The PDK used here is IHP SG13G2 with a modified .lib file: the timing, capacitance and power values were changed, while the .lef, .gds and wire RC files are unchanged. All results below are for the modified .lib, and differ from what the original PDK gives.

`src/rtl/mul_div_unit.sv`:
```
// Iterative 32x32 multiply/divide engine: shift-add multiply and restoring divide
// at one bit per clock, with sign correction and a one-cycle {Hi,Lo} write strobe.
module mul_div_unit #(
    parameter int WIDTH = 32
) (
    input  logic                 Clk,
    input  logic                 Rst,
    input  logic                 Start,
    input  logic [1:0]           Op,
    input  logic [WIDTH-1:0]     A,
    input  logic [WIDTH-1:0]     B,
    output logic                 Busy,
    output logic                 Done,
    output logic                 HiLoEn,
    output logic [2*WIDTH-1:0]   HiLoWrite,
    output logic                 DivZero
);
    localparam int CW = $clog2(WIDTH);
    localparam logic [CW-1:0]      CNT_LAST = CW'(WIDTH - 1);
    localparam logic [CW-1:0]      CNT_ONE  = CW'(1);
    localparam logic [WIDTH-1:0]   ONE_W    = {{(WIDTH-1){1'b0}}, 1'b1};
    localparam logic [2*WIDTH-1:0] ONE_2W   = {{(2*WIDTH-1){1'b0}}, 1'b1};

    typedef enum logic [1:0] {
        S_IDLE = 2'd0,
        S_CALC = 2'd1,
        S_FIX  = 2'd2,
        S_DONE = 2'd3
    } state_e;

    function automatic logic [WIDTH-1:0] neg_w(input logic [WIDTH-1:0] v);
        return ~v + ONE_W;
    endfunction

    function automatic logic [2*WIDTH-1:0] neg_2w(input logic [2*WIDTH-1:0] v);
        return ~v + ONE_2W;
    endfunction

    // 0x80000000 maps onto itself, which is exactly the unsigned magnitude we need
    function automatic logic [WIDTH-1:0] magnitude(input logic [WIDTH-1:0] v, input logic is_signed);
        return (is_signed && v[WIDTH-1]) ? neg_w(v) : v;
    endfunction

    state_e             state_q, state_d;
    logic [CW-1:0]      cnt_q, cnt_d;
    logic [1:0]         op_q, op_d;
    logic               sign_a_q, sign_a_d;
    logic               sign_b_q, sign_b_d;
    logic [WIDTH-1:0]   opa_q, opa_d;
    logic [WIDTH-1:0]   opb_q, opb_d;
    logic [WIDTH:0]     acc_hi_q, acc_hi_d;
    logic [WIDTH-1:0]   acc_lo_q, acc_lo_d;
    logic               busy_q, busy_d;
    logic               done_q, done_d;
    logic               hilo_en_q, hilo_en_d;
    logic               div_zero_q, div_zero_d;
    logic [2*WIDTH-1:0] hilo_write_q, hilo_write_d;

    logic [WIDTH-1:0]   mag_a_s;
    logic [WIDTH-1:0]   mag_b_s;
    logic [WIDTH:0]     mul_sum_s;
    logic [WIDTH:0]     div_shift_s;
    logic [WIDTH:0]     div_diff_s;
    logic [2*WIDTH-1:0] product_s;
    logic [WIDTH-1:0]   orig_a_s;
    logic               div_by_zero_s;

    // Multiply keeps {partial product, remaining multiplier} in acc_hi/acc_lo;
    // divide keeps {remainder, dividend shifting into quotient} in the same pair.
    assign mag_a_s       = magnitude(A, Op[0]);
    assign mag_b_s       = magnitude(B, Op[0]);
    assign mul_sum_s     = acc_hi_q + (acc_lo_q[0] ? {1'b0, opa_q} : {(WIDTH+1){1'b0}});
    assign div_shift_s   = {acc_hi_q[WIDTH-1:0], acc_lo_q[WIDTH-1]};
    assign div_diff_s    = div_shift_s - {1'b0, opb_q};
    assign product_s     = {acc_hi_q[WIDTH-1:0], acc_lo_q};
    assign orig_a_s      = sign_a_q ? neg_w(opa_q) : opa_q;
    assign div_by_zero_s = op_q[1] && (opb_q == {WIDTH{1'b0}});

    // Next-state, datapath and output-flop computation
    always_comb begin
        state_d      = state_q;
        cnt_d        = cnt_q;
        op_d         = op_q;
        sign_a_d     = sign_a_q;
        sign_b_d     = sign_b_q;
        opa_d        = opa_q;
        opb_d        = opb_q;
        acc_hi_d     = acc_hi_q;
        acc_lo_d     = acc_lo_q;
        hilo_write_d = hilo_write_q;
        busy_d       = (state_q == S_CALC) || (state_q == S_FIX);
        done_d       = (state_q == S_DONE);
        hilo_en_d    = (state_q == S_DONE);
        div_zero_d   = (state_q == S_DONE) && div_by_zero_s;

        case (state_q)
            S_IDLE: begin
                if (Start) begin
                    op_d     = Op;
                    sign_a_d = Op[0] & A[WIDTH-1];
                    sign_b_d = Op[0] & B[WIDTH-1];
                    opa_d    = mag_a_s;
                    opb_d    = mag_b_s;
                    acc_hi_d = {(WIDTH+1){1'b0}};
                    acc_lo_d = Op[1] ? mag_a_s : mag_b_s;
                    cnt_d    = CNT_LAST;
                    state_d  = S_CALC;
                end else begin
                    state_d  = S_IDLE;
                end
            end
            S_CALC: begin
                if (op_q[1]) begin
                    if (!div_diff_s[WIDTH]) begin
                        acc_hi_d = div_diff_s;
                        acc_lo_d = {acc_lo_q[WIDTH-2:0], 1'b1};
                    end else begin
                        acc_hi_d = div_shift_s;
                        acc_lo_d = {acc_lo_q[WIDTH-2:0], 1'b0};
                    end
                end else begin
                    acc_hi_d = {1'b0, mul_sum_s[WIDTH:1]};
                    acc_lo_d = {mul_sum_s[0], acc_lo_q[WIDTH-1:1]};
                end
                if (cnt_q == {CW{1'b0}}) begin
                    state_d = S_FIX;
                end else begin
                    cnt_d = cnt_q - CNT_ONE;
                end
            end
            S_FIX: begin
                // Divide by zero reports the untouched dividend and an all-ones quotient
                if (div_by_zero_s) begin
                    hilo_write_d = {orig_a_s, {WIDTH{1'b1}}};
                end else if (op_q[1]) begin
                    hilo_write_d = {sign_a_q ? neg_w(acc_hi_q[WIDTH-1:0]) : acc_hi_q[WIDTH-1:0],
                                    (sign_a_q ^ sign_b_q) ? neg_w(acc_lo_q) : acc_lo_q};
                end else begin
                    hilo_write_d = (sign_a_q ^ sign_b_q) ? neg_2w(product_s) : product_s;
                end
                state_d = S_DONE;
            end
            S_DONE: begin
                state_d = S_IDLE;
            end
            default: begin
                state_d = S_IDLE;
            end
        endcase
    end

    // State and datapath registers with asynchronous clear
    always_ff @(posedge Clk or negedge Rst) begin
        if (!Rst) begin
            state_q      <= S_IDLE;
            cnt_q        <= {CW{1'b0}};
            op_q         <= 2'b00;
            sign_a_q     <= 1'b0;
            sign_b_q     <= 1'b0;
            opa_q        <= {WIDTH{1'b0}};
            opb_q        <= {WIDTH{1'b0}};
            acc_hi_q     <= {(WIDTH+1){1'b0}};
            acc_lo_q     <= {WIDTH{1'b0}};
            busy_q       <= 1'b0;
            done_q       <= 1'b0;
            hilo_en_q    <= 1'b0;
            div_zero_q   <= 1'b0;
            hilo_write_q <= {(2*WIDTH){1'b0}};
        end else begin
            state_q      <= state_d;
            cnt_q        <= cnt_d;
            op_q         <= op_d;
            sign_a_q     <= sign_a_d;
            sign_b_q     <= sign_b_d;
            opa_q        <= opa_d;
            opb_q        <= opb_d;
            acc_hi_q     <= acc_hi_d;
            acc_lo_q     <= acc_lo_d;
            busy_q       <= busy_d;
            done_q       <= done_d;
            hilo_en_q    <= hilo_en_d;
            div_zero_q   <= div_zero_d;
            hilo_write_q <= hilo_write_d;
        end
    end

    assign Busy      = busy_q;
    assign Done      = done_q;
    assign HiLoEn    = hilo_en_q;
    assign DivZero   = div_zero_q;
    assign HiLoWrite = hilo_write_q;

endmodule

```
`config.mk`:
```
export PLATFORM = ihp-sg13g2
export DESIGN_NAME = mul_div_unit
export DESIGN_NICKNAME = d
export VERILOG_FILES = /design/src/rtl/mul_div_unit.sv
export SDC_FILE = /design/constraint.sdc
export NUM_CORES = 1
export LEC_CHECK = 0
export BUFFER_PORTS_ARGS = -buffer_cell sg13g2_buf_4
export CAP_MARGIN = 30
export CORE_MARGIN = 22
export CORE_UTILIZATION = 32
export DETAILED_ROUTE_END_ITERATION = 6
export LIB_FILES = /design/modified/sg13g2_stdcell_typ_1p20V_25C.lib
export PLACE_DENSITY_LB_ADDON = 0.15
export SLEW_MARGIN = 20
export SYNTH_ARGS = -nofsm -noshare
export SYNTH_HDL_FRONTEND = slang
export SYNTH_SLANG_ARGS = --single-unit
```
`constraint.sdc`:
```
create_clock -name Clk -period 2.2 [get_ports Clk]
set_input_delay 0.11 -clock Clk [delete_from_list [all_inputs] [get_ports Clk]]
set_output_delay 0.11 -clock Clk [all_outputs]
set_load 0.005 [all_outputs]
```
`ihp-sg13g2_excerpts/config.mk`:
```
# From ihp-sg13g2/config.mk (excerpt)
# The design's config.mk overrides what is set with ?=.
export DONT_USE_CELLS += \
sg13g2_lgcp_1 \
sg13g2_sighold \
sg13g2_slgcp_1 \
sg13g2_dfrbp_2
export IO_PLACER_V ?= Metal2
export IO_PLACER_H ?= Metal3
export MIN_ROUTING_LAYER    ?= Metal2
export MAX_ROUTING_LAYER    ?= Metal5
```
`ihp-sg13g2_excerpts/tech.lef`:
```
# From ihp-sg13g2/lef/sg13g2_tech.lef (excerpt)
LAYER Metal1
  TYPE ROUTING ;
  DIRECTION HORIZONTAL ;
  PITCH 0.42 ;
  WIDTH 0.16 ;
END Metal1
LAYER Metal2
  TYPE ROUTING ;
  DIRECTION VERTICAL ;
  PITCH 0.48 ;
  WIDTH 0.20 ;
END Metal2
LAYER Metal3
  TYPE ROUTING ;
  DIRECTION HORIZONTAL ;
  PITCH 0.42 ;
  WIDTH 0.20 ;
END Metal3
LAYER Metal4
  TYPE ROUTING ;
  DIRECTION VERTICAL ;
  PITCH 0.48 ;
  WIDTH 0.20 ;
END Metal4
LAYER Metal5
  TYPE ROUTING ;
  DIRECTION HORIZONTAL ;
  PITCH 0.42 ;
  WIDTH 0.20 ;
END Metal5
# From ihp-sg13g2/lef/sg13g2_stdcell.lef (excerpt)
SITE CoreSite
  CLASS CORE ;
  SIZE 0.48 BY 3.78 ;
END CoreSite
```
`ihp-sg13g2_excerpts/setRC.tcl`:
```
# From ihp-sg13g2/setRC.tcl (excerpt)
# Resistance in kohm and capacitance in pF, per um of wire. Final timing uses extracted values instead.
set_layer_rc -layer Metal2 -resistance 2.53519E-03 -capacitance 1.69121E-04
set_layer_rc -layer Metal3 -resistance 1.54329E-03 -capacitance 1.82832E-04
set_layer_rc -layer Metal4 -resistance 6.31424E-04 -capacitance 1.66454E-04
set_layer_rc -layer Metal5 -resistance 6.84051E-04 -capacitance 8.57431E-05
set_wire_rc -signal -resistance 2.07259E-03 -capacitance 1.73072E-04
set_wire_rc -clock -resistance 2.48603E-03 -capacitance 1.44812E-04
```
`ihp-sg13g2_excerpts/modified/cells.lib`:
```
/* Modified .lib (not the original IHP SG13G2 values) */
/* Excerpt of the modified library that the flow read. It holds, for a selection of cell families,
   the type with the most total area after synthesis (run 1). It also covers part of the worst setup
   path after layout (run 1). Delay tables are given for some arcs of that path, cut to the rows and
   columns near its slews and loads. Where several tables fit an arc's edges, the slowest sets its
   delay; tables that set no delay on this path are left out. The other tables are samples, cut to
   their first index points. Everything else is left out. */
/* /design/modified/sg13g2_stdcell_typ_1p20V_25C.lib (modified) */
library (sg13g2_stdcell_typ_1p20V_25C) {
  delay_model : table_lookup;
  capacitive_load_unit (1,pf);
  leakage_power_unit : "1pW";
  time_unit : "1ns";
  voltage_unit : "1V";
  input_threshold_pct_fall : 50;
  input_threshold_pct_rise : 50;
  nom_voltage : 1.2;
  output_threshold_pct_fall : 50;
  output_threshold_pct_rise : 50;
  slew_lower_threshold_pct_fall : 20;
  slew_lower_threshold_pct_rise : 20;
  slew_upper_threshold_pct_fall : 80;
  slew_upper_threshold_pct_rise : 80;
  power_lut_template (POWER_7x7ds1) {
    variable_1 : input_transition_time;
    variable_2 : total_output_net_capacitance;
  }
  lu_table_template (TIMING_DELAY_7x7ds1) {
    variable_1 : input_net_transition;
    variable_2 : total_output_net_capacitance;
  }
  power_lut_template (passive_POWER_7x1ds1) {
    variable_1 : input_transition_time;
  }
  cell (sg13g2_a21oi_1) {
    area : 9.072;
    cell_leakage_power : 92.7264;
    pin (Y) {
      direction : "output";
      function : "!((A1*A2)+B1)";
      timing () {
        related_pin : "A1";
        timing_sense : negative_unate;
        timing_type : combinational;
        cell_fall (TIMING_DELAY_7x7ds1) {
          index_1 ("0.0186, 0.0966, 0.174");
          index_2 ("0.001, 0.0234");
          values ( \
            "0.0367231, 0.124878", \
            "0.0638283, 0.163947", \
            "0.0807857, 0.198309" \
          );
        }
      }
    }
    pin (A1) {
      direction : "input";
      capacitance : 0.00319476;
    }
    pin (A2) {
      direction : "input";
      capacitance : 0.00323246;
    }
    pin (B1) {
      direction : "input";
      capacitance : 0.00305099;
    }
  }
  cell (sg13g2_and2_1) {
    area : 9.072;
    cell_leakage_power : 99.0792;
    pin (X) {
      direction : "output";
      function : "(A*B)";
    }
    pin (A) {
      direction : "input";
      capacitance : 0.00216118;
    }
    pin (B) {
      direction : "input";
      capacitance : 0.0021557;
    }
  }
  cell (sg13g2_and4_1) {
    area : 14.5152;
    pin (X) {
      direction : "output";
      function : "(A*B*C*D)";
      timing () {
        related_pin : "A";
        timing_sense : positive_unate;
        timing_type : combinational;
        cell_rise (TIMING_DELAY_7x7ds1) {
          index_1 ("0.0186, 0.0966");
          index_2 ("0.001, 0.0234");
          values ( \
            "0.0876129, 0.15142", \
            "0.110772, 0.175108" \
          );
        }
      }
    }
    pin (A) {
      direction : "input";
      capacitance : 0.0020143;
    }
    pin (B) {
      direction : "input";
      capacitance : 0.00212142;
    }
    pin (C) {
      direction : "input";
      capacitance : 0.00211751;
    }
    pin (D) {
      direction : "input";
      capacitance : 0.00212428;
    }
  }
  cell (sg13g2_buf_1) {
    area : 7.2576;
    cell_leakage_power : 57.3648;
    pin (X) {
      direction : "output";
      function : "A";
      timing () {
        related_pin : "A";
        timing_sense : positive_unate;
        timing_type : combinational;
        cell_rise (TIMING_DELAY_7x7ds1) {
          index_1 ("0.0186, 0.0966, 0.174");
          index_2 ("0.001, 0.0234");
          values ( \
            "0.053677, 0.12454", \
            "0.0896122, 0.161166", \
            "0.112091, 0.184441" \
          );
        }
      }
    }
    pin (A) {
      direction : "input";
      capacitance : 0.00233129;
    }
  }
  cell (sg13g2_dfrbpq_1) {
    area : 48.9888;
    cell_leakage_power : 301.204;
    pin (Q) {
      direction : "output";
      function : "IQ";
    }
    pin (CLK) {
      direction : "input";
      capacitance : 0.00243732;
      internal_power () {
        rise_power (passive_POWER_7x1ds1) {
          index_1 ("0.0186, 0.0966, 0.174");
          values ( \
            "0.0185586, 0.0179096, 0.017954" \
          );
        }
      }
    }
    pin (D) {
      direction : "input";
      capacitance : 0.00124927;
    }
    pin (RESET_B) {
      direction : "input";
      capacitance : 0.00447626;
    }
    ff (IQ,IQN) {
      clear : "RESET_B'";
      clocked_on : "CLK";
      next_state : "D";
    }
  }
  cell (sg13g2_dfrbpq_2) {
    area : 50.8032;
    pin (Q) {
      direction : "output";
      function : "IQ";
      timing () {
        related_pin : "CLK";
        timing_sense : non_unate;
        timing_type : rising_edge;
        cell_rise (TIMING_DELAY_7x7ds1) {
          index_1 ("0.0186, 0.0966");
          index_2 ("0.001, 0.0468");
          values ( \
            "0.179203, 0.255992", \
            "0.21938, 0.29616" \
          );
        }
      }
    }
    pin (CLK) {
      direction : "input";
      capacitance : 0.00244557;
    }
    pin (D) {
      direction : "input";
      capacitance : 0.00125249;
    }
    pin (RESET_B) {
      direction : "input";
      capacitance : 0.00451503;
    }
    ff (IQ,IQN) {
      clear : "RESET_B'";
      clocked_on : "CLK";
      next_state : "D";
    }
  }
  cell (sg13g2_inv_1) {
    area : 5.4432;
    cell_leakage_power : 39.062;
    pin (Y) {
      direction : "output";
      function : "!(A)";
      timing () {
        related_pin : "A";
        timing_sense : negative_unate;
        timing_type : combinational;
        cell_rise (TIMING_DELAY_7x7ds1) {
          index_1 ("0.0186, 0.0966");
          index_2 ("0.001, 0.0234, 0.039");
          values ( \
            "0.0215929, 0.0891417, 0.134544", \
            "0.0418251, 0.133748, 0.180959" \
          );
        }
      }
    }
    pin (A) {
      direction : "input";
      capacitance : 0.00217926;
    }
  }
  cell (sg13g2_mux2_1) {
    area : 18.144;
    cell_leakage_power : 113.316;
    pin (X) {
      direction : "output";
      function : "(!S*A0)+(S*A1)";
      timing () {
        related_pin : "A0";
        timing_sense : positive_unate;
        timing_type : combinational;
        cell_rise (TIMING_DELAY_7x7ds1) {
          index_1 ("0.0186, 0.0966, 0.174");
          index_2 ("0.001, 0.0234, 0.039");
          values ( \
            "0.068431, 0.1296, 0.168049", \
            "0.0991918, 0.160649, 0.199182", \
            "0.120124, 0.182355, 0.221012" \
          );
        }
      }
    }
    pin (A0) {
      direction : "input";
      capacitance : 0.00322544;
    }
    pin (A1) {
      direction : "input";
      capacitance : 0.00334615;
    }
    pin (S) {
      direction : "input";
      capacitance : 0.00585836;
    }
  }
  cell (sg13g2_nand2_1) {
    area : 7.2576;
    cell_leakage_power : 62.5591;
    pin (Y) {
      direction : "output";
      function : "!(A*B)";
      timing () {
        related_pin : "A";
        timing_sense : negative_unate;
        timing_type : combinational;
        cell_rise (TIMING_DELAY_7x7ds1) {
          index_1 ("0.0186, 0.0966");
          index_2 ("0.001, 0.0234, 0.039");
          values ( \
            "0.0140852, 0.0538534, 0.0806595", \
            "0.0270975, 0.0802981, 0.10806" \
          );
        }
      }
    }
    pin (A) {
      direction : "input";
      capacitance : 0.00251076;
    }
    pin (B) {
      direction : "input";
      capacitance : 0.00259096;
    }
  }
  cell (sg13g2_nor2_1) {
    area : 7.2576;
    cell_leakage_power : 73.8019;
    pin (Y) {
      direction : "output";
      function : "!(A+B)";
    }
    pin (A) {
      direction : "input";
      capacitance : 0.00261498;
    }
    pin (B) {
      direction : "input";
      capacitance : 0.00251039;
    }
  }
  cell (sg13g2_nor2_2) {
    area : 10.8864;
    pin (Y) {
      direction : "output";
      function : "!(A+B)";
      timing () {
        related_pin : "B";
        timing_sense : negative_unate;
        timing_type : combinational;
        cell_fall (TIMING_DELAY_7x7ds1) {
          index_1 ("0.0966, 0.174");
          index_2 ("0.001, 0.0234, 0.039");
          values ( \
            "0.0258843, 0.0583234, 0.0733248", \
            "0.0325498, 0.0756189, 0.0948077" \
          );
        }
      }
    }
    pin (A) {
      direction : "input";
      capacitance : 0.00499086;
    }
    pin (B) {
      direction : "input";
      capacitance : 0.00481972;
    }
  }
  cell (sg13g2_o21ai_1) {
    area : 9.072;
    cell_leakage_power : 97.5128;
    pin (Y) {
      direction : "output";
      function : "!((A1+A2)*B1)";
      timing () {
        related_pin : "A2";
        timing_sense : negative_unate;
        timing_type : combinational;
        cell_rise (TIMING_DELAY_7x7ds1) {
          index_1 ("0.0186, 0.0966, 0.174");
          index_2 ("0.001, 0.0234, 0.039");
          values ( \
            "0.0643322, 0.238, 0.35611", \
            "0.0966871, 0.277191, 0.395688", \
            "0.119396, 0.315475, 0.434453" \
          );
        }
      }
      internal_power () {
        related_pin : "B1";
        rise_power (POWER_7x7ds1) {
          index_1 ("0.0186, 0.0966");
          index_2 ("0.001, 0.0234, 0.039");
          values ( \
            "0.00267552, 0.00348686, 0.00347482", \
            "0.00243322, 0.00311398, 0.00317555" \
          );
        }
      }
    }
    pin (A1) {
      direction : "input";
      capacitance : 0.00323669;
    }
    pin (A2) {
      direction : "input";
      capacitance : 0.00320698;
    }
    pin (B1) {
      direction : "input";
      capacitance : 0.00308124;
    }
  }
  cell (sg13g2_or2_1) {
    area : 9.072;
    cell_leakage_power : 51.7028;
    pin (X) {
      direction : "output";
      function : "(A+B)";
      timing () {
        related_pin : "A";
        timing_sense : positive_unate;
        timing_type : combinational;
        cell_rise (TIMING_DELAY_7x7ds1) {
          index_1 ("0.0186, 0.0966, 0.174");
          index_2 ("0.001, 0.0234");
          values ( \
            "0.042275, 0.0917557", \
            "0.0701478, 0.120021", \
            "0.0881227, 0.138648" \
          );
        }
      }
    }
    pin (A) {
      direction : "input";
      capacitance : 0.00204906;
    }
    pin (B) {
      direction : "input";
      capacitance : 0.00190661;
    }
  }
  cell (sg13g2_xnor2_1) {
    area : 14.5152;
    cell_leakage_power : 148.023;
    pin (Y) {
      direction : "output";
      function : "!(A^B)";
      timing () {
        related_pin : "B";
        timing_sense : positive_unate;
        timing_type : combinational;
        when : "A";
        cell_fall (TIMING_DELAY_7x7ds1) {
          index_1 ("0.0186, 0.0966");
          index_2 ("0.001, 0.0234, 0.039");
          values ( \
            "0.0755369, 0.17135, 0.238153", \
            "0.109156, 0.207502, 0.274536" \
          );
        }
      }
      internal_power () {
        related_pin : "B";
        rise_power (POWER_7x7ds1) {
          index_1 ("0.0186, 0.0966");
          index_2 ("0.001, 0.0234, 0.039");
          values ( \
            "0.0126479, 0.0125953, 0.0123084", \
            "0.0121118, 0.0123624, 0.0123015" \
          );
        }
      }
    }
    pin (A) {
      direction : "input";
      capacitance : 0.0062964;
    }
    pin (B) {
      direction : "input";
      capacitance : 0.00569891;
    }
  }
}
```
The following results are with the modified .lib, not the original.
Yosys cells after proc, flatten, opt, wreduce, memory -nomap -nowiden
Cells that the tools add are included.
{ "op_classes": {"addsub": 9, "n_mul": 0, "div_mod_pow": 0, "order_cmp": 0, "eq_ne": 6, "n_shift": 0, "mux": 24, "bitwise_logic": 9, "n_reduce_logical": 12} }
{ "ops": {"columns": ["cell", "n"], "rows": [
  ["32-bit 2-to-1 mux", 9],
  ["64-bit 2-to-1 mux", 3],
  ["32-bit by 1-bit adder with 32-bit output, second input constant", 5],
  ["32-bit NOT", 5],
  ["33-bit 2-to-1 mux", 3],
  ["33-bit one-hot mux with 2 select lines", 1],
  ["64-bit by 1-bit adder with 64-bit output, second input constant", 1],
  ["64-bit NOT", 1],
  ["32-bit one-hot mux with 2 select lines", 1],
  ["33-bit by 32-bit adder with 33-bit output", 1],
  ["33-bit by 32-bit subtractor with 33-bit output", 1],
  ["32-bit logical NOT", 1],
  ["5-bit 2-to-1 mux", 2],
  ["5-bit one-hot mux with 2 select lines", 1],
  ["2-bit one-hot mux with 4 select lines", 1],
  ["5-bit logical NOT", 1],
  ["5-bit by 1-bit subtractor with 5-bit output, second input constant", 1],
  ["2-bit == test, second input constant", 2],
  ["1-bit logical AND", 4],
  ["2-bit != test, second input constant", 2],
  ["2-bit AND reduction", 2],
  ["3-bit AND reduction", 1],
  ["1-bit AND", 2],
  ["2-bit by 1-bit == test with 1-bit output, second input constant", 1],
  ["other kinds (7)", 8]
]} }
{ "word_totals": {"ff_bits": 207, "latch_bits": 0, "ram_bits": 0, "romBits": 0, "input_bits": 69, "output_inout_bits": 68, "word_cells": 73, "mem_count": 0} }

Longest topological paths before layout
Gate-level depths: netlist (run 1).
{ "depth": {"depth_word": 6, "ltp_mapped": 20, "mapped_depth_nobuf": 12} }

Worst setup path before layout (run 1)
OpenSTA, ideal clock, no wires.
{ "synth_timing": {"path_type": "reg-to-reg", "startpoint": "register opb_q[0]", "endpoint": "register acc_hi_q[24]", "setup_time_ns": 0.125, "arrival_ns": 1.977, "slack_ns": 0.098, "stages_incl_launch_ff": 20, "n_path_buf": 8, "synth_period_minus_slack_ns": 2.102, "cell_sequence": "dfrbpq_1 buf_8 nor2b_2 a221oi_1 buf_4 o21ai_1 nand3_1 buf_4 a21o_1 buf_4 a221oi_1 buf_4 a221oi_1 buf_1 or3_2 buf_16 buf_16 nor2_1 xnor2_1 a21o_1"} }
{ "synth_via": {"elab_chain_cells": 4} }
{ "synth_rtl": {"columns": ["item", "line", "text"], "rows": [
  ["start: declaration", "50", "logic [WIDTH-1:0] opb_q, opb_d;"],
  ["start signal: assignment", "161", "opb_q <= {WIDTH{1'b0}};"],
  ["start signal: assignment", "176", "opb_q <= opb_d;"],
  ["33-bit by 32-bit subtractor with 33-bit output", "74", "assign div_diff_s = div_shift_s - {1'b0, opb_q};"],
  ["33-bit 2-to-1 mux", "114", "if (!div_diff_s[WIDTH]) begin"],
  ["33-bit 2-to-1 mux", "113", "if (op_q[1]) begin"],
  ["33-bit one-hot mux with 2 select lines", "96", "case (state_q)"],
  ["end signal: assignment", "162", "acc_hi_q <= {(WIDTH+1){1'b0}};"],
  ["end signal: assignment", "177", "acc_hi_q <= acc_hi_d;"],
  ["end: declaration", "51", "logic [WIDTH:0] acc_hi_q, acc_hi_d;"]
]} }
Every way passes these cells.
A chain may end at the register's enable or synchronous reset.

Worst setup path after layout (run 1)
{ "layout_timing": {"startpoint": "register acc_hi_q[14]", "endpoint": "register acc_hi_q[18]"} }
{ "layout_via": {"elab_chain_cells": 4} }
{ "layout_rtl": {"columns": ["item", "line"], "rows": [
  ["33-bit by 32-bit subtractor with 33-bit output", "74"],
  ["33-bit 2-to-1 mux", "114"],
  ["33-bit 2-to-1 mux *", "113"],
  ["33-bit one-hot mux with 2 select lines *", "96"]
]} }
Mark *: on every way between the ends. The rest lies on a longest branch, timed or not.

The excerpt's cells in the synthesized netlist (run 1)
{ "synth_cells_by_type": {"columns": ["cell_type", "n", "area_um2"], "rows": [
  ["dfrbpq_1", 206, 10091.7],
  ["o21ai_1", 325, 2948.4],
  ["xnor2_1", 197, 2859.5],
  ["nand2_1", 270, 1959.6],
  ["buf_1", 251, 1821.7],
  ["a21oi_1", 170, 1542.2],
  ["nor2_1", 169, 1226.5],
  ["mux2_1", 51, 925.3],
  ["inv_1", 119, 647.7],
  ["and2_1", 37, 335.7],
  ["or2_1", 23, 208.7],
  ["and4_1", 12, 174.2],
  ["nor2_2", 9, 98.0],
  ["types not in the excerpt (24)", 663, 7509.0],
  ["total", 2502, 32348.1]
]} }

Slew, load and delay along the final worst setup path (run 1)
With extracted wires. A load is pins plus wire; the timer also models wire resistance, so a delay can differ from the table's value at that load.
{ "layout_path_start": {"path_type": "reg-to-reg", "launch_clock_arrival_ns": 0.2952} }
{ "layout_arcs": {"columns": ["cell_type", "arc", "edges", "wire_delay_in_ns", "in_slew_ns", "fanout", "load_pF", "arc_delay_ns"], "rows": [
  ["dfrbpq_2", "CLK to Q", "rise to rise", 0.0000, 0.0289, 5, 0.0348, 0.2409],
  ["xnor2_1", "B to Y", "rise to rise", 0.0007, 0.0868, 2, 0.0120, 0.1474],
  ["buf_1", "A to X", "rise to rise", 0.0002, 0.1364, 1, 0.0061, 0.1174],
  ["buf_1", "A to X", "rise to rise", 0.0001, 0.0408, 1, 0.0065, 0.0813],
  ["buf_1", "A to X", "rise to rise", 0.0001, 0.0390, 1, 0.0112, 0.0952],
  ["buf_1", "A to X", "rise to rise", 0.0003, 0.0584, 1, 0.0047, 0.0838],
  ["buf_1", "A to X", "rise to rise", 0.0000, 0.0324, 1, 0.0046, 0.0715],
  ["buf_1", "A to X", "rise to rise", 0.0000, 0.0310, 1, 0.0051, 0.0725],
  ["buf_1", "A to X", "rise to rise", 0.0001, 0.0330, 1, 0.0090, 0.0855],
  ["buf_1", "A to X", "rise to rise", 0.0002, 0.0490, 1, 0.0040, 0.0770],
  ["buf_1", "A to X", "rise to rise", 0.0000, 0.0290, 1, 0.0052, 0.0718],
  ["buf_1", "A to X", "rise to rise", 0.0001, 0.0332, 1, 0.0055, 0.0746],
  ["buf_1", "A to X", "rise to rise", 0.0001, 0.0345, 1, 0.0078, 0.0825],
  ["buf_1", "A to X", "rise to rise", 0.0001, 0.0441, 1, 0.0040, 0.0750],
  ["buf_1", "A to X", "rise to rise", 0.0000, 0.0291, 1, 0.0055, 0.0728],
  ["and4_1", "A to X", "rise to rise", 0.0001, 0.0344, 1, 0.0079, 0.1119],
  ["a21oi_1", "A1 to Y", "rise to fall", 0.0001, 0.0427, 1, 0.0070, 0.0698],
  ["xnor2_1", "B to Y", "fall to rise", 0.0001, 0.0608, 1, 0.0081, 0.1112],
  ["nor2_2", "B to Y", "rise to fall", 0.0001, 0.1052, 1, 0.0065, 0.0348],
  ["xnor2_1", "B to Y", "fall to fall", 0.0001, 0.0219, 1, 0.0047, 0.0928],
  ["o21ai_1", "A2 to Y", "fall to rise", 0.0000, 0.0565, 1, 0.0024, 0.0910]
]} }
{ "layout_path_end": {"arrival_ns": 2.2584, "t_required_ns": 2.3608, "slack_ns": 0.1024} }

The following results are with the modified .lib, not the original.
==> summary.md, run 1 <==
| Metric | Value |
|---|---|
| Status | finished, final reports clean |
| Root buf cell | buf_16 |
| Initial drt markers | roughly 1000 |
| Pwr Density | approximately 890 mW/mm2 |
| DP HPWL | slightly below 80000 um |
| Max-fanout violation count | 0 |
| Number of buffers added on ports | around 140 |
| Sink Count | 206 |
| Gpl congestion | approximately 0.53 |
| Routed WL | 94600 um |
| Path type of the worst setup path | flop to flop |
| Critical path arrival | around 2.3 ns |
| RSZ-0062 raised after global routing | true |
| CTS buffer count | 31 |
| Area Growth Syn to Fin | 12.0% |
| LEAKAGE | 2060 nW |
| Tap cells | 0 |
| R2R depth | 20 |
| Max_slew headroom | around 80% |
| Cell chain of the critical path | xnor2_1, buf_1, buf_1, buf_1, buf_1, buf_1, buf_1, buf_1, buf_1, buf_1, buf_1, buf_1, buf_1, buf_1, and4_1, a21oi_1, xnor2_1, nor2_2, xnor2_1, o21ai_1 |
| Netlist cell types | 37 |
| Grt ovf | 0 |
| Top cell by count, worst path | buf_1 |
| Fin nets | 2811 |
| Vias | 18200 |
| Startpoint types | flop |
| Rows | slightly above 80 |
| Routed wl Metal4 | 3300 um |
| Max Clk Rate | roughly 480 MHz |
| Sequential element share of the synthesized area | a little under a third |
| Largest net degree at the start of global routing | 9 |
| Synthesized flop and latch total | a little over 200 |
| Maxcap violations | 0 |
| Reg-to-reg critical path endpoint | acc_hi_q[18]$_DFFE_PN0P_ |
| Metal2 Wirelength | 43700 um |
| End point of the critical path | acc_hi_q[18]$_DFFE_PN0P_ |
| Die ar. | ~0.13 mm2 |
| # IOs | around 140 |
| CTS tree | built |
| Pwr Total | around 32 mW |
| Gr usage total | 9.20% |
| Wire length per cell | around 34 um |
| Clk buf depth | 3 |
| Maximum vdd drop | roughly 44000 uV |
| Metal3 routed WL | roughly 48000 um |
| Total Neg Setup Slack | 0 ns |
| Max incr delay on CP | between 0.2 and 0.25 ns |
| Critical path origin | acc_hi_q[14]$_DFFE_PN0P_ |
| Worst Path Required | about 2.4 ns |
| Share of layout cells above drive strength 1 | slightly above 9% |
| Routed Antenna Nets | 0 |
| DP Area | about 0.034 mm2 |
| Via-to-Cell Ratio | 6.65 |
| CP Capture Type | flop |
| Hold slack | slightly above 0.04 ns |
| Initial Util | 32.5% |
| Crit Path Max Fanout | 5 |
| Tmin final | between 2 and 2.5 ns |
| Die Wd | about 360 um |
| Ys Warns | 1 |
| Reg2Reg Setup Slack | slightly above 0.1 ns |
| Post-Synthesis Cell Area | approximately 0.032 mm2 |
| Final setup violation count | 0 |
| Core area | 0.0997 mm2 |
| Worst hold path type | input pin to flop |
| H-tree levels | 2 |
| Slowest-stage cell, CP | dfrbpq_2 |
| Clk pin slew, worst setup/hold paths | 0.03 ns |
| Worst-Margin Slew | slightly below 0.5 ns |
| Highest routed layer | Metal5 |
| Post-Synthesis Cells | approximately 2500 |
| Vias in the first global route | 18300 |
| Final period util | 95.3% |
| Initial antenna violation count | 0 |
| # DRC | 0 |
| Antenna diodes | 0 |
| Net Count, Synth | between 2000 and 3000 |
| Final hold violations | 0 |
| Setup Skew | 0.0137 ns |
| Pins Over Slew Limit | 0 |
| Worst-Skew Late Latency | ~0.30 ns |
| Final Cell Area | 0.0362 mm2 |
| DR pass1 iterations | 4 |
| Die H | between 300 and 400 um |
| Worst R2R Start | acc_hi_q[14]$_DFFE_PN0P_ |
| First-pass GRT wire length | around 140000 um |
| Avg Inst Size Synth | around 13 um2 |
-- layout by cell type (no fill, tap or decap), types with 48 or more instances in the layout --
cell type    n
buf_1      347
o21ai_1    325
nand2_1    270
dfrbpq_1   199
xnor2_1    197
nor2_1     168
a21oi_1    167
buf_4      143
inv_1      119
a22oi_1    118
xor2_1      72
nand3_1     60
nor3_1      53
mux2_1      51
nor2b_1     48
-- critical path: cells and delay by family (launching register included) --
kind,cells,cell delay [ns]
AO/OA/AOI/OAI,2,0.16
XOR/XNOR,3,0.35
buffers and inverters,13,1.05
flip-flops,1,0.24
AND/OR/NAND/NOR,2,0.14
-- report_power, final --
part / total, mW / switching [mW] / internal, mW
registers: 12.5 / 1.16 / 11.3
logic: 15.1 / 7.41 / 7.67
clock network: 4.71 / 1.20 / 3.51
-- sequential cells by signal, indices dropped and copies added, names as in the netlist, 2 cells and up --
| register | flops |
|---|---|
| HiLoWrite | 64 |
| acc_lo_q | 32 |
| acc_hi_q | 33 |
| state_q | 2 |
| cnt_q | 5 |
| opa_q | 32 |
| opb_q | 32 |
-- worst min path at each step --
| stage | from | endpoint | slack [ns] | cells after the start |
|---|---|---|---|---|
| after global placement | state_q[1]$_DFFE_PN0P_ | HiLoEn$_DFF_PN0_ | 0.28 | 1 |
| after floorplan | Rst | Busy$_DFF_PN0_ | 0.21 | 0 |
| final | B[31] | opb_q[31]$_DFFE_PN0P_ | 0.04 | 3 |
| after global routing | B[31] | opb_q[31]$_DFFE_PN0P_ | 0.006 | 3 |
| after detailed placement | HiLoWrite[34]$_DFFE_PN0P_ | HiLoWrite[34]$_DFFE_PN0P_ | 0.28 | 2 |
| after CTS | B[31] | opb_q[31]$_DFFE_PN0P_ | 0.0003 | 3 |
-- cell usage after synthesis --
cell,n,area (um2)
xor2_1,72,1050
a21oi_1,170,1540
nand3b_1,12,152
and2_1,37,336
nor3_2,2,32.7
or2_1,23,209
a21o_1,37,470
inv_1,119,648
nor3_1,53,481
or4_1,9,131
nor2_1,169,1230
buf_1,251,1820
dfrbpq_1,206,10100
nand3_1,60,544
nand2_1,270,1960
or3_2,1,14.5
mux2_1,51,925
buf_16,2,90.7
o21ai_1,325,2950
and3_1,10,127
inv_2,4,29.0
nor2_2,9,98.0
nor2b_1,48,435
buf_2,52,472
buf_8,3,70.8
buf_4,23,334
xnor2_1,197,2860
or3_1,10,127
nand2b_1,47,426
nand4_1,26,283
nor4_2,3,65.3
a221oi_1,33,479
and4_1,12,174
a22oi_1,118,1280
a21oi_2,1,14.5
nor2b_2,1,12.7
nor4_1,36,392
-- final cells by class --
type | count | area (um2)
timing repair buffer | 538 | 5120
sequential | 206 | 10100
inverter | 123 | 677
clock buffer | 33 | 1500
multi-input combinational | 1842 | 18800
fill | 6613 | 63500
clock inverter | 1 | 7.26
-- stage by stage --
stage | utilization (%) | setup WS (ns) | std cells
final | 36.3 | 0.102 | 2743
after global routing | 36.3 | -0.0834 | 2743
after CTS | 36.1 | 0.0367 | 2723
after detailed placement | 34.6 | 0.0231 | 2686
after global placement | 34.6 | 0.0371 | 2686
after floorplan | - | 0.0978 | 2502
-- cells by family (layout without fill, tap and decap cells) --
group / count (synthesis) / after routing / share of synthesized area, %
multiplexers: 51 / 51 / 2.86
AND/OR/NAND/NOR: 838 / 838 / 22.3
XOR/XNOR: 269 / 269 / 12.1
buffers and inverters: 454 / 695 / 10.7
AO/OA/AOI/OAI: 684 / 684 / 20.8
flip-flops: 206 / 206 / 31.2
-- repair_timing --
action | CTS | global route
setup buffers | 0 | 20
gates resized for setup | 0 | 20
endpoints found under the setup margin | 0 | 19
hold buffers | 3 | 0
hold endpoints to repair | 3 | 0
-- layer usage --
| layer | up-vias | track usage (%) |
|---|---|---|
| Metal5 | - | 0 |
| Metal1 | 9057 | - |
| Metal2 | 8624 | 20.3 |
| Metal3 | 532 | 16.7 |
| Metal4 | 17 | 0.0226 |
(Power assumes the default switching activity.)
==> inputs of run 2 (changes only) <==
Settings changed: CORE_UTILIZATION 32 to 35.
The following results are with the modified .lib, not the original.
==> run 2 against run 1 <==
  * Total power barely moved
  * Largest cell class unchanged
  * Count of clock-buffer cells in the layout did not move
  * Critical path type unchanged
  * Cell area rose by 0.42%
  * First-iteration DRC count fell by 0.87%
  * Wire length fell by 1.4%
  * Hold slack improved by 0.022 ns
  * Register-to-register slack got worse by 0.03 ns
  * Flip-flop and latch count did not move
==> summary.md, run 2 (same netlist as run 1, synthesis figures left out) <==
| Metric | Value |
|---|---|
| Status | finished, final reports clean (unchanged) |
| Die H | 348 um (was 362 um) |
| Number of flip-flops in the largest register | 64 (unchanged) |
| Final setup violation count | 0 (unchanged) |
| Worst-Margin Slew | 0.459 ns (was 0.495 ns) |
| Pins Over Slew Limit | 0 (unchanged) |
| R2R depth | 14 (was 20) |
| Gr usage total | 9.81% (was 9.20%) |
| Vias in the first global route | 18300 (about the same) |
| Filler Cell Count | 5983 (was 6613) |
| Setup Skew | 0.0144 ns (was 0.0137 ns) |
| Worst Path Required | 2.34 ns (was 2.36 ns) |
| DR pass1 iterations | 5 (was 4) |
| Clk pin slew, worst setup/hold paths | 0.03 ns (about the same) |
| Startpoint types | flop (unchanged) |
| Pwr Density | 888 mW/mm2 (was 891 mW/mm2) |
| Die ar. | 0.121 mm2 (was 0.131 mm2) |
| DP HPWL | 78200 um (was 79000 um) |
| Worst Hold End | opb_q[0]$_DFFE_PN0P_ (was opb_q[31]$_DFFE_PN0P_) |
| Wire length per cell | 33.8 um (was 34.5 um) |
| Grt ovf | 0 (unchanged) |
| Reg2Reg Setup Slack | 0.08 ns (was 0.10 ns) |
| Clk buf depth | 3 (unchanged) |
| Worst-Skew Late Latency | 0.30 ns (about the same) |
| Maximum vdd drop | 36400 uV (was 44200 uV) |
| Via-to-Cell Ratio | 6.66 (was 6.65) |
| Multi-input combinational cell area | 0.0188 mm2 (about the same) |
| Critical path arrival | 2.27 ns (was 2.26 ns) |
| Most frequent cells in the layout | buf_1 (358), o21ai_1 (325), nand2_1 (270), dfrbpq_1 (199), xnor2_1 (197) (was buf_1 (347), o21ai_1 (325), nand2_1 (270), dfrbpq_1 (199), xnor2_1 (197)) |
| Vias | 18400 (was 18200) |
| Crit Path Max Fanout | 5 (unchanged) |
| H-tree levels | 2 (unchanged) |
| CTS buffer count | 31 (unchanged) |
| Initial antenna violation count | 0 (unchanged) |
| Fin nets | 2828 (was 2811) |
| Worst R2R Start | opb_q[11]$_DFFE_PN0P_ (was acc_hi_q[14]$_DFFE_PN0P_) |
| Max Clk Rate | 471 MHz (was 477 MHz) |
| Path type of the worst setup path | flop to flop (unchanged) |
| Antenna diodes | 0 (unchanged) |
| Reg-to-reg critical path endpoint | acc_hi_q[17]$_DFFE_PN0P_ (was acc_hi_q[18]$_DFFE_PN0P_) |
| Tap cells | 0 (unchanged) |
| FF/Latch Area | 0.0101 mm2 (unchanged) |
| LEAKAGE | 1830 nW (was 2060 nW) |
| Initial drt markers | 1028 (was 1037) |
| # DRC | 0 (unchanged) |
| Share of layout cells above drive strength 1 | 9.49% (was 9.26%) |
| Number of buffers added on ports | 136 (unchanged) |
| Tmin final | 2.12 ns (was 2.10 ns) |
| Routed WL | 93300 um (was 94600 um) |
| Root buf cell | buf_16 (unchanged) |
| Worst hold stages | 2 (was 3) |
| Maxcap violations | 0 (unchanged) |
| CP Capture Type | flop (unchanged) |
| Hold_sp | B[0] (was B[31]) |
| Core area | 0.0919 mm2 (was 0.0997 mm2) |
| Routed Antenna Nets | 0 (unchanged) |
| Max-fanout violation count | 0 (unchanged) |
| Gpl congestion | 0.577 (was 0.532) |
| Final hold violations | 0 (unchanged) |
| Worst hold path type | input pin to flop (unchanged) |
| Largest net degree at the start of global routing | 9 (unchanged) |
| Max_slew headroom | 81.7% (was 80.3%) |
| Rows | 80 (was 83) |
| Sink Count | 206 (unchanged) |
| CTS tree | built (unchanged) |
| Final period util | 96.6% (was 95.3%) |
| Total Neg Setup Slack | 0 ns (unchanged) |
| Area Growth Syn to Fin | 12.4% (was 12.0%) |
| Initial Util | 35.2% (was 32.5%) |
| Pwr Total | 32.3 mW (about the same) |
| Commonest non-fill, non-tap cell in the layout | buf_1 (unchanged) |
| # IOs | 137 (unchanged) |
| Die Wd | 348 um (was 362 um) |
| First-pass GRT wire length | 137000 um (was 138000 um) |
-- run 2: worst max-delay path, cell delays in order (launching register included) --
cell and delay, ns:
dfrbpq_1 0.23, buf_1 0.17, nor2b_1 0.12, nor3_1 0.03
nor3_1 0.11, a221oi_1 0.14, a21o_1 0.14, a221oi_1 0.23
buf_1 0.15, nor3_1 0.03, o21ai_1 0.18, or3_1 0.11
nand4_1 0.08, xnor2_1 0.13, o21ai_1 0.12
-- run 2: power by group --
part           total [mW]  internal, mW  switching (mW)
registers            12.4          11.3            1.07
logic                15.2          7.73            7.50
clock network        4.69          3.51            1.18
total                32.3          22.5            9.75
-- run 2: metrics by stage --
| stage | area, um2 | utilization [%] | setup slack [ns] | hold WS, ns | instances |
|---|---|---|---|---|---|
| 2_1_floorplan | 32400 | - | 0.0978 | 0.214 | 2502 |
| 3_3_place_gp | 34700 | 37.7 | -0.0166 | 0.274 | 2714 |
| 3_5_place_dp | 34700 | 37.7 | -0.0413 | 0.282 | 2714 |
| 4_1_cts | 36200 | 39.4 | 0.0238 | 0.0174 | 2751 |
| 5_1_grt | 36400 | 39.6 | -0.00885 | 0.0155 | 2760 |
| 6_report | 36400 | 39.6 | 0.0756 | 0.0630 | 2760 |
-- run 2: metal layers --
layer | vias to the layer above | global-route usage (%) | share of wire [%] | wire length [um]
Metal3 | 611 | 16.1 | 45 | 42400
Metal1 | 9107 | - | - | -
Metal2 | 8641 | 23.2 | 49 | 45700
Metal5 | - | 0 | 0.054 | 50
Metal4 | 12 | 0.737 | 5.5 | 5130
-- run 2: layout make-up --
class	instances	area share [%]
repair buffers	555	14.5
clock buffers	33	4.12
multi-input cells	1842	51.7
clock inverters	1	0.0200
inverters	123	1.86
flip-flops and latches	206	27.8
-- run 2: worst max path at each step --
| stage | from | to | cells after the start |
|---|---|---|---|
| 6_report | opb_q[11]$_DFFE_PN0P_ | acc_hi_q[17]$_DFFE_PN0P_ | 14 |
| 4_1_cts | acc_lo_q[0]$_DFFE_PN0P_ | acc_hi_q[29]$_DFFE_PN0P_ | 15 |
| 2_1_floorplan | opb_q[0]$_DFFE_PN0P_ | acc_hi_q[24]$_DFFE_PN0P_ | 19 |
| 5_1_grt | acc_hi_q[14]$_DFFE_PN0P_ | acc_hi_q[26]$_DFFE_PN0P_ | 16 |
| 3_3_place_gp | A[0] | acc_lo_q[31]$_DFFE_PN0P_ | 13 |
| 3_5_place_dp | A[0] | acc_lo_q[31]$_DFFE_PN0P_ | 13 |
-- run 2: timing repair --
item                                    in CTS  in global routing
hold endpoints to repair                     3                  0
hold buffers                                 3                  0
pin swaps                                    0                 18
setup buffers                                0                 12
endpoints found under the setup margin       1                 17
gates resized for setup                      1                 24
==> inputs of run 3 (changes only) <==
Settings changed: ABC_AREA from default to 1, CORE_ASPECT_RATIO from default to 1.2, SLEW_MARGIN 20 to default.
The following results are with the modified .lib, not the original.
==> run 3 against run 2 <==
  * Maximum frequency grew 2.9%
  * Sequential share of layout area is 1.5 points higher
  * Utilization increased by 1.3 points
  * Critical path type is now input pin to flop
  * Die area fell by 6.8%
  * Wire length hardly changed
  * Global-route usage up 0.79 points
  * Count of clock-buffer cells in the layout is the same
  * First-iteration DRC count grew 17%
==> summary.md, run 3 <==
| Metric | Value |
|---|---|
| # IOs | 137 (unchanged) |
| Metal2 Wirelength | 46800 um (was 45700 um) |
| Highest routed layer | Metal5 (unchanged) |
| Max-fanout violation count | 0 (unchanged) |
| FF/Latch Area | 0.0101 mm2 (about the same) |
| Final setup violation count | 0 (unchanged) |
| Vias | 18000 (was 18400) |
| CP Capture Type | flop (unchanged) |
| Gr usage total | 10.6% (was 9.81%) |
| Routed wl Metal4 | 6210 um (was 5130 um) |
| Crit Path Max Fanout | 3 (was 5) |
| Die Wd | 310 um (was 348 um) |
| # DRC | 0 (unchanged) |
| Post-Synthesis Cells | 2568 (was 2502) |
| Area Growth Syn to Fin | 15.7% (was 12.4%) |
| Sequential element share of the synthesized area | 33.9% (was 31.2%) |
| Worst Path Required | 2.36 ns (was 2.34 ns) |
| Pwr Total | 33.5 mW (was 32.3 mW) |
| Vias in the first global route | 17700 (was 18300) |
| Critical path origin | B[0] (was opb_q[11]$_DFFE_PN0P_) |
| Count leader, synth | nand2_1 (was o21ai_1) |
| Initial drt markers | 1198 (was 1028) |
| Initial antenna violation count | 0 (unchanged) |
| H-tree levels | 2 (unchanged) |
| Max Clk Rate | 484 MHz (was 471 MHz) |
| Reg2Reg Setup Slack | 0.15 ns (was 0.08 ns) |
| DP HPWL | 79300 um (was 78200 um) |
| Fin nets | 2944 (was 2828) |
| Clk buf depth | 3 (unchanged) |
| Dpl cells | 2829 (was 2714) |
| Core area | 0.0844 mm2 (was 0.0919 mm2) |
| Slowest-stage cell, CP | dlygate4sd3_1 (was dfrbpq_1) |
| Net Count, Synth | 2637 (was 2571) |
| Max incr delay on CP | 0.39 ns (was 0.23 ns) |
| End point of the critical path | acc_lo_q[29]$_DFFE_PN0P_ (was acc_hi_q[17]$_DFFE_PN0P_) |
| Wire length per cell | 32.4 um (was 33.8 um) |
| RSZ-0062 raised after global routing | true |
| Grt ovf | 0 (unchanged) |
| LEAKAGE | 1650 nW (was 1830 nW) |
| Commonest cells post-synth | nand2_1 (466), nor2_1 (385), inv_1 (321) (was o21ai_1 (325), nand2_1 (270), buf_1 (251)) |
| First-pass GRT wire length | 135000 um (was 137000 um) |
| CTS buffer count | 31 (unchanged) |
| Post-Synthesis Cell Area | 0.0298 mm2 (was 0.0324 mm2) |
| Final hold violations | 0 (unchanged) |
| Commonest non-fill, non-tap cell in the layout | nand2_1 (was buf_1) |
| Maximum vdd drop | 27400 uV (was 36400 uV) |
| Post-synth top area share | 33.9% (was 31.2%) |
| Initial Util | 35.3% (was 35.2%) |
| CTS tree | built (unchanged) |
| Worst-Skew Late Latency | 0.29 ns (was 0.30 ns) |
| Ys Warns | 1 (unchanged) |
| Netlist cell types | 35 (was 37) |
| Tap cells | 0 (unchanged) |
| Reg-to-reg critical path endpoint | acc_hi_q[29]$_DFFE_PN0P_ (was acc_hi_q[17]$_DFFE_PN0P_) |
| Gpl congestion | 0.544 (was 0.577) |
| R2R depth | 18 (was 14) |
| Largest net degree at the start of global routing | 9 (unchanged) |
| Setup Skew | 0.0118 ns (was 0.0144 ns) |
| Max_slew headroom | 85.5% (was 81.7%) |
| Top_reg_cell synth | dfrbpq_1 (unchanged) |
| Number of flip-flops in the largest register | 64 (unchanged) |
| Tmin final | 2.07 ns (was 2.12 ns) |
| Most frequent cells in the layout | nand2_1 (463), nor2_1 (379), inv_1 (321), buf_1 (264), dfrbpq_1 (200) (was buf_1 (358), o21ai_1 (325), nand2_1 (270), dfrbpq_1 (199), xnor2_1 (197)) |
| Post-layout instance count excluding filler cells | 2876 (was 2760) |
| Metal3 routed WL | 40200 um (was 42400 um) |
| Die ar. | 0.113 mm2 (was 0.121 mm2) |
| Die H | 364 um (was 348 um) |
| Antenna diodes | 0 (unchanged) |
| Maxcap violations | 0 (unchanged) |
| Critical path arrival | 2.23 ns (was 2.27 ns) |
| Filler Cell Count | 5590 (was 5983) |
| Root buf cell | buf_16 (unchanged) |
| Routed WL | 93200 um (was 93300 um) |
| Status | finished, final reports clean (unchanged) |
| Share of layout cells above drive strength 1 | 9.39% (was 9.49%) |
| Worst R2R Start | acc_lo_q[0]$_DFFE_PN0P_ (was opb_q[11]$_DFFE_PN0P_) |
| Synthesized flop and latch total | 206 (unchanged) |
| Ranking of synthesized cells by area | dfrbpq_1 (34%), nand2_1 (11%), nor2_1 (9.4%) (was dfrbpq_1 (31%), o21ai_1 (9.1%), xnor2_1 (8.8%)) |
| Top cell by count, worst path | nand2b_1 (was nor3_1) |
| Sink Count | 206 (unchanged) |
| Worst-Margin Slew | 0.363 ns (was 0.459 ns) |
| Path type of the worst setup path | input pin to flop (was flop to flop) |
| Worst hold path type | input pin to flop (unchanged) |
| Pins Over Slew Limit | 0 (unchanged) |
| DR pass1 iterations | 5 (unchanged) |
| Worst hold stages | 4 (was 2) |
| Number of buffers added on ports | 136 (unchanged) |
| Pwr Density | 971 mW/mm2 (was 888 mW/mm2) |
| Clk pin slew, worst setup/hold paths | 0.03 ns (about the same) |
| Avg Inst Size Synth | 11.6 um2 (was 12.9 um2) |
| Via-to-Cell Ratio | 6.27 (was 6.66) |
| Final period util | 93.9% (was 96.6%) |
| Routed Antenna Nets | 0 (unchanged) |
| Multi-input combinational cell area | 0.0166 mm2 (was 0.0188 mm2) |
| Yosys top cell by area | dfrbpq_1 (unchanged) |
| Startpoint types | input pin (was flop) |
| Rows | 84 (was 80) |
==> run 3: cell count changes in the layout (fill, tap and decap cells not counted), sizes merged, moves of 36 or more <==
cell | previous run | this run
buf | 585 | 469
nor2 | 178 | 398
mux2 | 51 | 2
and2 | 37 | 1
nand2b | 47 | 103
xnor2 | 197 | 96
xor2 | 72 | 20
inv | 124 | 331
nand2 | 270 | 478
o21ai | 325 | 103
a22oi | 118 | 63
nand3 | 60 | 189
nor3 | 55 | 98
==> run 3: kinds of logic after synthesis <==
logic type | count (synthesis) | synth area share, %
buf+inv | 496 | 10.7
mux | 2 | 0.122
xor+xnor | 116 | 5.65
compound gates | 358 | 11.6
simple gates | 1390 | 38.1
flops | 206 | 33.9
==> run 3: per-stage QoR <==
step	TNS [ns]	instance area [um2]	util, %	setup slack, ns	hold slack (ns)
after floorplan	0	29800	-	0.265	0.205
after global placement	0	32700	38.8	0.110	0.266
after detailed placement	0	32700	38.8	0.106	0.265
after CTS	0	34300	40.6	0.0859	0.0286
after global routing	-0.0878	34500	40.9	-0.0299	0.0530
final	0	34500	40.9	0.135	0.0685
==> run 3: layout make-up <==
type / instances / share of cell area, %
timing repair buffer: 440 / 12.8
sequential: 206 / 29.3
inverter: 330 / 5.38
multi-input combinational: 1866 / 48.1
clock inverter: 1 / 0.0210
clock buffer: 33 / 4.34
==> run 3: metal layers <==
metal	up-vias	global-route usage, %
Metal1	8989	-
Metal4	6	1.17
Metal2	8437	26.1
Metal5	-	0
Metal3	607	16.3
==> run 3: timing repair <==
item / CTS / global route
gates resized for setup: 0 / 29
hold buffers: 4 / 0
setup buffers: 0 / 9
hold endpoints to repair: 4 / 0
endpoints found under the setup margin: 0 / 62
==> run 3: critical path: cells and delay by family <==
kind	cells	cell delay [ns]
and+or+nand+nor	24	1.34
buffers and inverters	2	0.48
xor gates and xnor gates	1	0.18
AOI/OAI and AO/OA	2	0.13
==> run 3: how the worst min path moves through the flow <==
stage	startpoint	end	slack, ns
6_report	B[1]	opb_q[1]$_DFFE_PN0P_	0.07
3_3_place_gp	HiLoWrite[60]$_DFFE_PN0P_	HiLoWrite[60]$_DFFE_PN0P_	0.27
2_1_floorplan	Rst	Busy$_DFF_PN0_	0.21
3_5_place_dp	HiLoWrite[60]$_DFFE_PN0P_	HiLoWrite[60]$_DFFE_PN0P_	0.26
4_1_cts	B[1]	opb_q[1]$_DFFE_PN0P_	0.03
5_1_grt	B[1]	opb_q[1]$_DFFE_PN0P_	0.05
==> run 3: report_power, final <==
group | internal (mW) | switching, mW
Clock | 3.51 | 1.20
Sequential | 12.5 | 0.989
Combinational | 7.72 | 7.60
